File: src/rtl/regfile_dbg_arbiter.sv
// Arbitrates the 65C02 register file op/DI port between the microcode core and a debug monitor.
// Optional forced-grant timeout in WAIT is enabled by defining REGFILE_ARB_TIMEOUT_EN.
module regfile_dbg_arbiter #(
    parameter int TIMEOUT   = 255,
    parameter int TIMEOUT_W = 8
) (
    input  logic       clk,
    input  logic       RST,
    input  logic       rdy,
    input  logic [6:0] core_op,
    input  logic [7:0] core_di,
    input  logic       core_sync,
    output logic       core_rdy,
    input  logic       dbg_req,
    input  logic       dbg_we,
    input  logic [3:0] dbg_addr,
    input  logic [7:0] dbg_wdata,
    output logic       dbg_ack,
    output logic       dbg_err,
    output logic [7:0] dbg_rdata,
    output logic [6:0] rf_op,
    output logic [7:0] rf_di,
    input  logic [7:0] rf_do,
    output logic       rf_rdy,
    output logic [1:0] dbg_state
);

    typedef enum logic [1:0] {
        S_IDLE   = 2'd0,
        S_WAIT   = 2'd1,
        S_ACCESS = 2'd2,
        S_RESP   = 2'd3
    } state_t;

    state_t     r_state;
    state_t     w_next;
    logic       r_err;
    logic       w_err_next;
    logic [7:0] r_rdata;
    logic       w_force;

`ifdef REGFILE_ARB_TIMEOUT_EN
    logic [TIMEOUT_W-1:0] r_cnt;

    assign w_force = (r_cnt == TIMEOUT_W'(TIMEOUT)) && rdy;

    // Zero outside WAIT, so every entry into WAIT starts counting from 0.
    always_ff @(posedge clk) begin
        if (RST || r_state != S_WAIT || w_next != S_WAIT) begin
            r_cnt <= '0;
        end else begin
            r_cnt <= r_cnt + 1'b1;
        end
    end
`else
    logic [TIMEOUT_W-1:0] w_unused_timeout;

    assign w_force          = 1'b0;
    assign w_unused_timeout = TIMEOUT_W'(TIMEOUT);
`endif

    always_ff @(posedge clk) begin
        if (RST) begin
            r_state <= S_IDLE;
            r_err   <= 1'b0;
            r_rdata <= 8'h00;
        end else begin
            r_state <= w_next;
            r_err   <= w_err_next;
            if (r_state == S_ACCESS && !dbg_we) begin
                r_rdata <= rf_do;
            end
        end
    end

    always_comb begin
        w_next     = r_state;
        w_err_next = r_err;
        case (r_state)
            S_IDLE: begin
                if (dbg_req) begin
                    // Only A/X/Y/S (0-3) are writable; reject without touching the regfile.
                    if (dbg_we && dbg_addr[3:2] != 2'b00) begin
                        w_next     = S_RESP;
                        w_err_next = 1'b1;
                    end else begin
                        w_next = S_WAIT;
                    end
                end
            end
            S_WAIT: begin
                if (!dbg_req) begin
                    w_next = S_IDLE;
                end else if ((core_sync && rdy) || w_force) begin
                    w_next = S_ACCESS;
                end
            end
            S_ACCESS: begin
                w_next     = S_RESP;
                w_err_next = 1'b0;
            end
            S_RESP:  w_next = S_IDLE;
            default: w_next = S_IDLE;
        endcase
    end

    always_comb begin
        rf_op    = core_op;
        rf_di    = core_di;
        rf_rdy   = rdy;
        core_rdy = rdy;
        case (r_state)
            S_ACCESS: begin
                core_rdy = 1'b0;
                rf_rdy   = 1'b1;
                rf_op    = {dbg_we, dbg_addr[1:0], dbg_addr};
                rf_di    = dbg_wdata;
            end
            S_RESP: begin
                // A rejected access never stalled the core, so its response stays pass-through.
                if (!r_err) begin
                    core_rdy = 1'b0;
                    rf_op[6] = 1'b0;
                end
            end
            default: ;
        endcase
        if (RST) begin
            rf_op[6] = 1'b0;
        end
    end

    assign dbg_ack   = (r_state == S_RESP);
    assign dbg_err   = (r_state == S_RESP) && r_err;
    assign dbg_rdata = r_rdata;
    assign dbg_state = r_state;

endmodule

File: config.mk
export PLATFORM = asap7
export DESIGN_NAME = regfile_dbg_arbiter
export DESIGN_NICKNAME = d
export VERILOG_FILES = /design/src/rtl/regfile_dbg_arbiter.sv
export SDC_FILE = /design/constraint.sdc
export NUM_CORES = 1
export LEC_CHECK = 0
export BUFFER_PORTS_ARGS = -buffer_cell BUFx2_ASAP7_75t_R
export CORE_AREA = 3 3 8.5 8.7
export CORNER = WC
export CTS_BUF_LIST = BUFx2_ASAP7_75t_R
export DETAILED_ROUTE_END_ITERATION = 12
export DIE_AREA = 0 0 11.5 11.7
export PLACE_DENSITY = 0.79
export SETUP_SLACK_MARGIN = 50.0
export SLEW_MARGIN = 20
export SYNTH_ARGS = -nofsm -noshare
export SYNTH_HDL_FRONTEND = slang
export SYNTH_SLANG_ARGS = --single-unit
File: constraint.sdc
# times in ps, capacitances in fF
create_clock -name clk -period 420 [get_ports clk]
set_input_delay 105 -clock clk [delete_from_list [all_inputs] [get_ports clk]]
set_output_delay 105 -clock clk [all_outputs]
set_load 3 [all_outputs]
File: asap7_excerpts/config.mk
# Excerpt of asap7/config.mk
# The design's config.mk overrides what is set with ?=.
export DONT_USE_CELLS          = *x1p*_ASAP7* *xp*_ASAP7*
export DONT_USE_CELLS          += SDF* ICG*
export IO_PLACER_H             ?= M4
export IO_PLACER_V             ?= M5
export PLACE_DENSITY ?= 0.60
export MIN_ROUTING_LAYER       ?= M2
export MIN_CLK_ROUTING_LAYER   ?= M4
export MAX_ROUTING_LAYER       ?= M7
File: asap7_excerpts/tech.lef
# Excerpt of asap7/lef/asap7_tech_1x_201209.lef
LAYER M1
  TYPE ROUTING ;
  DIRECTION VERTICAL ;
  PITCH 0.036 ;
  WIDTH 0.018 ;
END M1
LAYER M2
  TYPE ROUTING ;
  DIRECTION HORIZONTAL ;
  WIDTH 0.018 ;
  PITCH 0.045 0.036 ;
END M2
LAYER M3
  TYPE ROUTING ;
  DIRECTION VERTICAL ;
  PITCH 0.036 ;
  WIDTH 0.018 ;
END M3
LAYER M4
  TYPE ROUTING ;
  DIRECTION HORIZONTAL ;
  PITCH 0.048 ;
  WIDTH 0.024 ;
END M4
LAYER M5
  TYPE ROUTING ;
  DIRECTION VERTICAL ;
  PITCH 0.048 ;
  WIDTH 0.024 ;
END M5
LAYER M6
  TYPE ROUTING ;
  DIRECTION HORIZONTAL ;
  PITCH 0.064 ;
  WIDTH 0.032 ;
END M6
LAYER M7
  TYPE ROUTING ;
  DIRECTION VERTICAL ;
  PITCH 0.064 ;
  WIDTH 0.032 ;
  TYPE ROUTING ;
  DIRECTION VERTICAL ;
END M7
# Excerpt of asap7/lef/asap7sc7p5t_28_R_1x_220121a.lef
SITE asap7sc7p5t
  CLASS CORE ;
  SIZE 0.054 BY 0.270 ;
END asap7sc7p5t
File: asap7_excerpts/setRC.tcl
# Excerpt of asap7/setRC.tcl
# kohm/um and fF/um, for estimates until the routed wires are extracted.
set_layer_rc -layer M2 -resistance 4.62311E-02 -capacitance 1.84542E-01
set_layer_rc -layer M3 -resistance 3.63251E-02 -capacitance 1.53955E-01
set_layer_rc -layer M4 -resistance 2.03083E-02 -capacitance 1.89434E-01
set_layer_rc -layer M5 -resistance 1.93005E-02 -capacitance 1.71593E-01
set_layer_rc -layer M6 -resistance 1.18619E-02 -capacitance 1.76146E-01
set_layer_rc -layer M7 -resistance 1.25311E-02 -capacitance 1.47030E-01
set_wire_rc -signal -resistance 3.23151E-02 -capacitance 1.73323E-01
set_wire_rc -clock -resistance 5.13971E-02 -capacitance 1.44549E-01
File: asap7_excerpts/cells.lib
/* Excerpt of the cell library that the flow read, with its values unchanged. It holds, for a
   selection of cell families, the type with the most total area after synthesis of run 1. It also
   covers part of the worst setup path after synthesis of run 1. Delay tables are given for some
   arcs of that path, cut to the rows and columns near its slews and loads. Units and nominal
   conditions, the same in each file, are given once. Other cells, attributes and tables are
   omitted. */
/* asap7/lib/NLDM/asap7sc7p5t_AO_RVT_SS_nldm_211120.lib.gz */
library (asap7sc7p5t_AO_RVT_SS_nldm_211120) {
  delay_model : table_lookup;
  capacitive_load_unit (1,ff);
  leakage_power_unit : "1pW";
  time_unit : "1ps";
  voltage_unit : "1V";
  input_threshold_pct_fall : 50;
  input_threshold_pct_rise : 50;
  nom_temperature : 100;
  nom_voltage : 0.63;
  output_threshold_pct_fall : 50;
  output_threshold_pct_rise : 50;
  slew_lower_threshold_pct_fall : 10;
  slew_lower_threshold_pct_rise : 10;
  slew_upper_threshold_pct_fall : 90;
  slew_upper_threshold_pct_rise : 90;
  operating_conditions (PVT_0P63V_100C) {
    process : 1;
    temperature : 100;
    voltage : 0.63;
  }
  cell (AO21x1_ASAP7_75t_R) {
    area : 0.08748;
    leakage_power () {
      value : 1595.57;
    }
    pin (Y) {
      direction : output;
      function : "(A1 * A2) + (B)";
    }
    pin (A1) {
      direction : input;
      capacitance : 0.514506;
    }
    pin (A2) {
      direction : input;
      capacitance : 0.528252;
    }
    pin (B) {
      direction : input;
      capacitance : 0.529141;
    }
  }
}
/* asap7/lib/NLDM/asap7sc7p5t_INVBUF_RVT_SS_nldm_220122.lib.gz */
library (asap7sc7p5t_INVBUF_RVT_SS_nldm_211120) {
  lu_table_template (delay_template_7x7_x1) {
    variable_1 : input_net_transition;
    variable_2 : total_output_net_capacitance;
  }
  cell (BUFx2_ASAP7_75t_R) {
    area : 0.0729;
    pin (Y) {
      direction : output;
      function : "A";
      timing () {
        related_pin : "A";
        timing_sense : positive_unate;
        timing_type : combinational;
        cell_rise (delay_template_7x7_x1) {
          index_1 ("80, 160, 320");
          index_2 ("5.76, 11.52");
          values ( \
            "62.1418, 80.8792", \
            "76.5867, 95.437", \
            "96.8407, 115.442" \
          );
        }
      }
    }
    pin (A) {
      direction : input;
      capacitance : 0.5065;
    }
  }
  cell (BUFx3_ASAP7_75t_R) {
    area : 0.08748;
    pin (Y) {
      direction : output;
      function : "A";
      timing () {
        related_pin : "A";
        timing_sense : positive_unate;
        timing_type : combinational;
        cell_rise (delay_template_7x7_x1) {
          index_1 ("40, 80, 160");
          index_2 ("2.88, 5.76, 11.52");
          values ( \
            "37.6256, 44.2903, 56.9299", \
            "47.4832, 54.324, 67.0602", \
            "61.3566, 68.4197, 81.1013" \
          );
        }
      }
    }
    pin (A) {
      direction : input;
      capacitance : 0.587707;
    }
  }
}
/* asap7/lib/NLDM/asap7sc7p5t_OA_RVT_SS_nldm_211120.lib.gz */
library (asap7sc7p5t_OA_RVT_SS_nldm_211120) {
  lu_table_template (delay_template_7x7_x1) {
    variable_1 : input_net_transition;
    variable_2 : total_output_net_capacitance;
  }
  cell (OA21x2_ASAP7_75t_R) {
    area : 0.10206;
    pin (Y) {
      direction : output;
      function : "(A1 * B) + (A2 * B)";
      timing () {
        related_pin : "A1";
        timing_sense : positive_unate;
        timing_type : combinational;
        cell_rise (delay_template_7x7_x1) {
          index_1 ("10, 20, 40");
          index_2 ("2.88, 5.76, 11.52");
          values ( \
            "37.5386, 47.669, 66.6202", \
            "40.9632, 51.1013, 70.0567", \
            "47.4843, 57.5448, 76.5011" \
          );
        }
      }
    }
    pin (A1) {
      direction : input;
      capacitance : 0.513005;
    }
    pin (A2) {
      direction : input;
      capacitance : 0.542924;
    }
    pin (B) {
      direction : input;
      capacitance : 0.531608;
    }
  }
}
/* asap7/lib/NLDM/asap7sc7p5t_SEQ_RVT_SS_nldm_220123.lib */
library (asap7sc7p5t_SEQ_RVT_SS_nldm_220123) {
  lu_table_template (delay_template_7x7) {
    variable_1 : input_net_transition;
    variable_2 : total_output_net_capacitance;
  }
  cell (DFFHQNx1_ASAP7_75t_R) {
    area : 0.2916;
    leakage_power () {
      value : 3148.24;
    }
    pin (QN) {
      direction : output;
      function : "IQN";
      timing () {
        related_pin : "CLK";
        timing_sense : non_unate;
        timing_type : rising_edge;
        cell_rise (delay_template_7x7) {
          index_1 ("5, 10");
          index_2 ("2.88, 5.76");
          values ( \
            "89.0468, 110.158", \
            "90.8545, 111.962" \
          );
        }
      }
    }
    pin (CLK) {
      direction : input;
      capacitance : 0.446638;
    }
    pin (D) {
      direction : input;
      capacitance : 0.524726;
    }
    ff (IQN,IQNN) {
      clocked_on : "CLK";
      next_state : "!D";
    }
  }
}
/* asap7/lib/NLDM/asap7sc7p5t_SIMPLE_RVT_SS_nldm_211120.lib.gz */
library (asap7sc7p5t_SIMPLE_RVT_SS_nldm_211120) {
  lu_table_template (delay_template_7x7_x1) {
    variable_1 : input_net_transition;
    variable_2 : total_output_net_capacitance;
  }
  cell (AND3x1_ASAP7_75t_R) {
    area : 0.08748;
    leakage_power () {
      value : 1507.8;
    }
    pin (Y) {
      direction : output;
      function : "(A * B * C)";
      timing () {
        related_pin : "A";
        timing_sense : positive_unate;
        timing_type : combinational;
        cell_rise (delay_template_7x7_x1) {
          index_1 ("20, 40");
          index_2 ("0.72, 1.44, 2.88");
          values ( \
            "36.3848, 42.2546, 52.4902", \
            "42.2451, 48.0964, 58.3239" \
          );
        }
      }
    }
    pin (A) {
      direction : input;
      capacitance : 0.548668;
    }
    pin (B) {
      direction : input;
      capacitance : 0.511133;
    }
    pin (C) {
      direction : input;
      capacitance : 0.510343;
    }
  }
}
Use of the excerpt's cells after synthesis of run 1
{"cell": "DFFHQNx1", "n": 11, "area_um2": 3.208}
{"cell": "AND3x1", "n": 15, "area_um2": 1.312}
{"cell": "AO21x1", "n": 15, "area_um2": 1.312}
{"cell": "BUFx3", "n": 8, "area_um2": 0.700}
{"cell": "OA21x2", "n": 6, "area_um2": 0.612}
{"cell": "BUFx2", "n": 7, "area_um2": 0.510}
{"cell": "other types (14)", "n": 46, "area_um2": 4.476}
{"cell": "total", "n": 108, "area_um2": 12.131}

Worst setup path after synthesis of run 1, arc by arc
Ideal clock, no wire load.
{"block": "synth_path_start", "path_kind": "register -> output", "launch_clk_at_ps": 0.0}
{"cell": "DFFHQNx1", "arc": "CLK to QN", "edges": "rise to rise", "input_slew_ps": 0.0, "fanout": 5, "output_load_fF": 5.39, "arc_delay_ps": 105.6}
{"cell": "BUFx2", "arc": "A to Y", "edges": "rise to rise", "input_slew_ps": 92.2, "fanout": 10, "output_load_fF": 6.04, "arc_delay_ps": 65.3}
{"cell": "BUFx3", "arc": "A to Y", "edges": "rise to rise", "input_slew_ps": 49.8, "fanout": 10, "output_load_fF": 5.81, "arc_delay_ps": 46.9}
{"cell": "AND3x1", "arc": "A to Y", "edges": "rise to rise", "input_slew_ps": 34.3, "fanout": 1, "output_load_fF": 0.51, "arc_delay_ps": 38.9}
{"cell": "OA21x2", "arc": "A1 to Y", "edges": "rise to rise", "input_slew_ps": 17.7, "fanout": 1, "output_load_fF": 3.00, "arc_delay_ps": 40.6}
{"block": "synth_path_end", "arrival_time_ps": 297.2, "t_required_ps": 315.0, "path_slack_ps": 17.8}

==> results of run 1 <==
[where the power goes]
group | total [mW] | internal [mW] | leakage [nW] | switching, mW
clock | 0.0156 | 0.00749 | 3.77 | 0.00811
combinational | 0.0421 | 0.0226 | 239 | 0.0193
sequential | 0.0275 | 0.0266 | 29.0 | 0.000815
total | 0.0852 | 0.0567 | 272 | 0.0282
[metrics by stage]
| step | hold WS, ps | instances | area (sq um) | total power [mW] |
|---|---|---|---|---|
| final | 104 | 219 | 19.4 | 0.0852 |
| after global routing | 101 | 219 | 19.4 | 0.0883 |
| after CTS | 101 | 215 | 18.5 | 0.0820 |
| after detailed placement | 114 | 205 | 17.3 | 0.0634 |
| after global placement | 113 | 205 | 17.3 | 0.0629 |
| after floorplan | 135 | 108 | 12.7 | 0.0545 |
[Yosys cell counts]
master | count | area, sq um
OA211x2 | 10 | 1.17
AND3x1 | 15 | 1.31
DFFHQNx1 | 11 | 3.21
OA31x2 | 2 | 0.437
OR4x1 | 8 | 0.816
INVx1 | 13 | 0.569
OAI21x1 | 1 | 0.117
AND2x2 | 3 | 0.262
NAND2x2 | 1 | 0.146
OR3x1 | 1 | 0.0875
BUFx6f | 1 | 0.146
NOR2x1 | 2 | 0.175
BUFx12f | 1 | 0.262
BUFx3 | 8 | 0.700
BUFx4f | 1 | 0.117
AO21x1 | 15 | 1.31
BUFx2 | 7 | 0.510
INVx4 | 1 | 0.0875
NAND2x1 | 1 | 0.0875
OA21x2 | 6 | 0.612
[cell families (layout without fill, tap and decap cells)]
group | count (synthesis) | in the layout | synth area share
AOI/OAI and AO/OA | 34 | 34 | 0.300
buffers and inverters | 32 | 102 | 0.197
DFF | 11 | 11 | 0.264
and+or+nand+nor | 31 | 32 | 0.238
[path summary, 6_finish.rpt]
check | start | endpoint | slack [ps] | depth (start not counted)
worst max register to register | dbg_state[0]$_SDFFE_PP0P_ | dbg_rdata[3]$_SDFFE_PP0P_ | 73 | 4
worst max-delay path | dbg_state[0]$_SDFFE_PP0P_ | dbg_state[0] | -7 | 4
worst min-delay path | dbg_req | dbg_state[0]$_SDFFE_PP0P_ | 104 | 2
worst min register to register | dbg_rdata[0]$_SDFFE_PP0P_ | dbg_rdata[0]$_SDFFE_PP0P_ | 114 | 2
[timing repair]
item / 4_1_cts / 5_1_grt
gates cloned: 2 / 0
resized for setup: 21 / 16
endpoints found under the setup margin: 21 / 21
setup buffers: 4 / 4
hold buffers: 0 / 0
pin swaps: 1 / 2
[state kept, by name, indices dropped and copies added, names as in the netlist]
signal / flops
dbg_rdata: 8
dbg_state: 2
r_err: 1
[layout make-up]
cell class	instances	area [sq um]	area share
timing repair buffer	84	7.23	0.372
multi-input combinational	66	6.88	0.354
sequential	11	3.21	0.165
tap	40	1.17	0.0600
inverter	14	0.671	0.0345
clock buffer	4	0.292	0.0150
[per-layer routing]
layer	share of wire	track usage	vias up
M7	0	0	-
M6	0	0	0
M5	0.27	0.0647	0
M4	0.093	0.0253	63
M3	0.41	0.0699	89
M2	0.23	0.0534	622
M1	-	-	512
==> metrics.md, run 1 <==
| Metric | Value |
|---|---|
| Chip width | `approximately 12 um` |
| Max-slew violation count | `0` |
| Net Count, Synth | `about 150` |
| Root Buffer | `BUFx2` |
| Vias in the first global route | `around 1.4k` |
| DP Wirelength | `between 400 and 500 um` |
| Synth Register Bits | `11` |
| Core ar. | `about 29 sq um` |
| Die H | `about 12 um` |
| CP Capture Type | `output pin` |
| Largest net degree at the start of global routing | `16` |
| Slowest-stage cell, CP | `DFFHQNx1` |
| Final ANT Viol Nets | `0` |
| Fin util | `0.660` |
| Crit share post-route | `1.02` |
| Share of cells above drive strength 1 | `0.693` |
| Mean Syn Cell Area | `roughly 0.11 sq um` |
| Longest Clk Path Bufs | `2` |
| Initial Utilization | `0.412` |
| DRT M2 WL | `114 um` |
| Area grow syn2layout | `60.3%` |
| Crit path max-delay family | `buffers and inverters` |
| Worst skew pair latency | `~60 ps` |
| Startpoint types | `flip-flop` |
| Via count | `around 1.3k` |
| Worst-case vdd ir drop | `~2.6 mV` |
| RSZ-0062 raised after global routing | `yes` |
| Critical path arrival | `322 ps` |
| Least-Margin Pin Slew | `91.8 ps` |
| Die area | `between 100 and 150 sq um` |
| Total track usage | `0.0418` |
| Drt first pass iters | `2` |
| Most frequent cells in the layout | `BUFx2 (64), AND3x1 (15), BUFx6f (13)` |
| Final WS setup | `-6.81 ps` |
| Leakage | `~270 nW` |
| Routed wl M4 | `between 40 and 50 um` |
| Total negative slack | `-53.1 ps` |
| Status | `finished with violations` |
| Pwr/cell area | `roughly 4400 nW/um^2` |
| Worst slew margin | `0.713` |
| WS Path Type | `flip-flop to output pin` |
| # fillers | `between 150 and 200` |
| DR iter-0 viols | `13` |
| Final wirelength | `approximately 500 um` |
| Dpl ws | `29.0 ps` |
| Gr ovfl total | `0` |
| # diodes | `0` |
| Num CTS Buffers | `3` |
| Final hold vios | `0` |
| Sink Count | `11` |
| Most common cell after layout, fill and taps aside | `BUFx2` |
| NumNets Final | `around 220` |
| Remaining DRCs | `0` |
| First-pass GRT wire length | `~700 um` |
| Routed wl M3 | `202 um` |
| Core Rows | `20` |
| Vias per cell | `between 5 and 6` |
| Buffers added on ports | `slightly below 70` |
| HP Class | `input port to flip-flop` |
| CP max FO | `15` |
| Max Cap Violations | `0` |
| CP max stage delay | `97 ps` |
| WP data required | `~320 ps` |
| CTS tree | `built` |
| Mapped Cells | `around 110` |
| Failing checks | `setup timing` |
| Minimum clock period | `427 ps` |
| Synth warnings | `1` |
| CP Buf/Inv Count | `4` |
| Ports | `70` |
| Skew final | `4.26 ps` |
| Final setup fails | `11` |
| Clock-pin slew on the worst setup and hold paths | `between 30 and 40 ps` |
| RD Place Congestion | `0.461` |
| Crit path cell chain | `BUFx6f > BUFx2 > INVx4 > BUFx3` |
| Distinct cell type count after synthesis | `20` |
| Post-Syn Area | `12.1 sq um` |
| Sequential area share after synthesis | `0.264` |
| H-tree levels | `1` |
| FMAX | `between 2000 and 2500 MHz` |
| Routed len/inst | `~2.3 um` |
Note: power is estimated with default switching activity, not from simulation.
==> run 2: changes to the inputs <==
CORE_AREA = 0.8 0.8 6 6.2   (was 3 3 8.5 8.7)
DIE_AREA = 0 0 6.8 7   (was 0 0 11.5 11.7)
PLACE_DENSITY = 0.87   (was 0.79)
clock period = 530 ps   (was 420 ps; I/O delays follow)
==> metrics.md, run 2 (synthesis gave the netlist of run 1 again) <==
| Metric | Value |
|---|---|
| FMAX | `approximately 2100 MHz` |
| CTS tree | `built` |
| Crit share post-route | `0.885` |
| Num CTS Buffers | `3` |
| Vias in the first global route | `1,277` |
| Chip width | `just under 7 um` |
| Max FFs per register | `8` |
| WP data required | `around 400 ps` |
| Min-delay src | `dbg_rdata[1]$_SDFFE_PP0P_` |
| Drt first pass iters | `2` |
| Least-Margin Pin Slew | `~98 ps` |
| Routed len/inst | `approximately 1.5 um` |
| Reg-to-Reg Start | `dbg_state[1]$_SDFFE_PP0P_` |
| Skew final | `~3.4 ps` |
| Longest Clk Path Bufs | `2` |
| Comb pwr share | `0.440` |
| Worst-case vdd ir drop | `between 1 and 1.5 mV` |
| Core Rows | `19` |
| Routed wl M4 | `~24 um` |
| DRT M2 WL | `about 92 um` |
| Clock power frac | `0.201` |
| Max Cap Violations | `0` |
| Most frequent cells in the layout | `BUFx2 (76), AND3x1 (15), AO21x1 (15)` |
| Ports | `70` |
| Pint | `0.0401 mW` |
| Vias per cell | `between 5 and 6` |
| Worst Setup SP | `dbg_state[1]$_SDFFE_PP0P_` |
| RD Place Congestion | `a little under 0.5` |
| Startpoint types | `flip-flop` |
| H-tree levels | `1` |
| CP Capture Type | `output pin` |
| Status | `complete, no violations` |
| Share of cells above drive strength 1 | `0.613` |
| Switching Share | `0.336` |
| Via count | `between 1k and 1.5k` |
| Dpl cell area | `between 15 and 20 sq um` |
| First-pass GRT wire length | `around 490 um` |
| Die area | `between 40 and 50 sq um` |
| Pwr/cell area | `3500 nW/um^2` |
| Max-slew violation count | `0` |
| DR iter-0 viols | `37` |
| Area grow syn2layout | `42.8%` |
| Register Area | `about 3.2 sq um` |
| Die H | `~7 um` |
| Hold slack | `approximately 110 ps` |
| RSZ-0062 raised after global routing | `no` |
| # diodes | `0` |
| Leakage | `between 200 and 250 nW` |
| CP max FO | `15` |
| Sw Pwr | `between 0.02 and 0.025 mW` |
| Sink Count | `11` |
| Most common cell after layout, fill and taps aside | `BUFx2` |
| Routed wl M3 | `~150 um` |
| R2r setup slk | `192 ps` |
| Buffers added on ports | `between 60 and 70` |
| Seq pwr share | `0.359` |
| Initial Utilization | `0.456` |
| Worst slew margin | `0.692` |
| Final hold vios | `0` |
| Critical path arrival | `roughly 340 ps` |
| Final setup fails | `0` |
| Final wirelength | `between 300 and 400 um` |
| Core ar. | `around 27 sq um` |
| Minimum clock period | `~470 ps` |
| Clock-pin slew on the worst setup and hold paths | `around 32 ps` |
| WS Path Type | `flip-flop to output pin` |
| Largest net degree at the start of global routing | `17` |
| Fin area | `17.3 sq um` |
| Multi-input gate area | `roughly 6.5 sq um` |
| Total track usage | `0.0828` |
| Worst skew pair latency | `58 ps` |
| # fillers | `approximately 160` |
| Final ANT Viol Nets | `0` |
| DP Wirelength | `roughly 260 um` |
| Root Buffer | `BUFx2` |
| Gr ovfl total | `0` |
| Remaining DRCs | `0` |
| Total negative slack | `0 ps` |
| HP Class | `flip-flop to flip-flop` |
| NumNets Final | `210` |
## run 2: cell types whose count changed in the layout (fill, tap and decap cells not counted), moves of 10 or more
cell,delta
BUFx2,+12
BUFx6f,-12
AO21x1,+10
AO21x2,-10
BUFx3,-10
## run 2: final timing paths
| check | end | cells past startpoint |
|---|---|---|
| setup reg to reg | dbg_rdata[7]$_SDFFE_PP0P_ | 4 |
| hold reg to reg | dbg_rdata[1]$_SDFFE_PP0P_ | 2 |
| hold / removal | dbg_rdata[1]$_SDFFE_PP0P_ | 2 |
| setup / recovery | rf_op[6] | 4 |
## run 2: critical path, stage by stage, from the launching register on
cell and delay, ps:
DFFHQNx1 94, BUFx2 65, OA21x2 46, OA21x2 36, BUFx2 36
## run 2: metal layers
metal  GRT usage  share of wire
M3         0.170           0.49
M5        0.0564           0.14
M4        0.0383          0.077
M7             0              0
M2         0.141           0.29
M6             0              0
## run 2: final cells by class
type / count / area share
clock buffer: 4 / 0.0168
timing repair buffer: 74 / 0.316
tap: 38 / 0.0640
multi-input combinational: 65 / 0.377
sequential: 11 / 0.186
inverter: 14 / 0.0396
## run 2: power groups by stage
stage          sequential (mW)  clock, mW  combinational (mW)
4_1_cts                 0.0217     0.0123              0.0268
3_3_place_gp            0.0227          0              0.0256
6_report                0.0218     0.0122              0.0267
2_1_floorplan           0.0227          0              0.0187
5_1_grt                 0.0218     0.0130              0.0278
3_5_place_dp            0.0227          0              0.0260
## run 2: through the flow
stage | total power [mW] | cells | utilization | setup WS, ps
2_1_floorplan | 0.0414 | 108 | - | 100
3_3_place_gp | 0.0484 | 200 | 0.633 | 95.9
3_5_place_dp | 0.0487 | 200 | 0.633 | 88.2
4_1_cts | 0.0608 | 206 | 0.651 | 65.8
5_1_grt | 0.0626 | 206 | 0.651 | 50.0
6_report | 0.0606 | 206 | 0.651 | 61.0
## run 2: repair_timing
action                     CTS  global route
resized for setup            2             1
setup endpoints to repair   16            14
setup buffers                2             0
hold buffers                 0             0
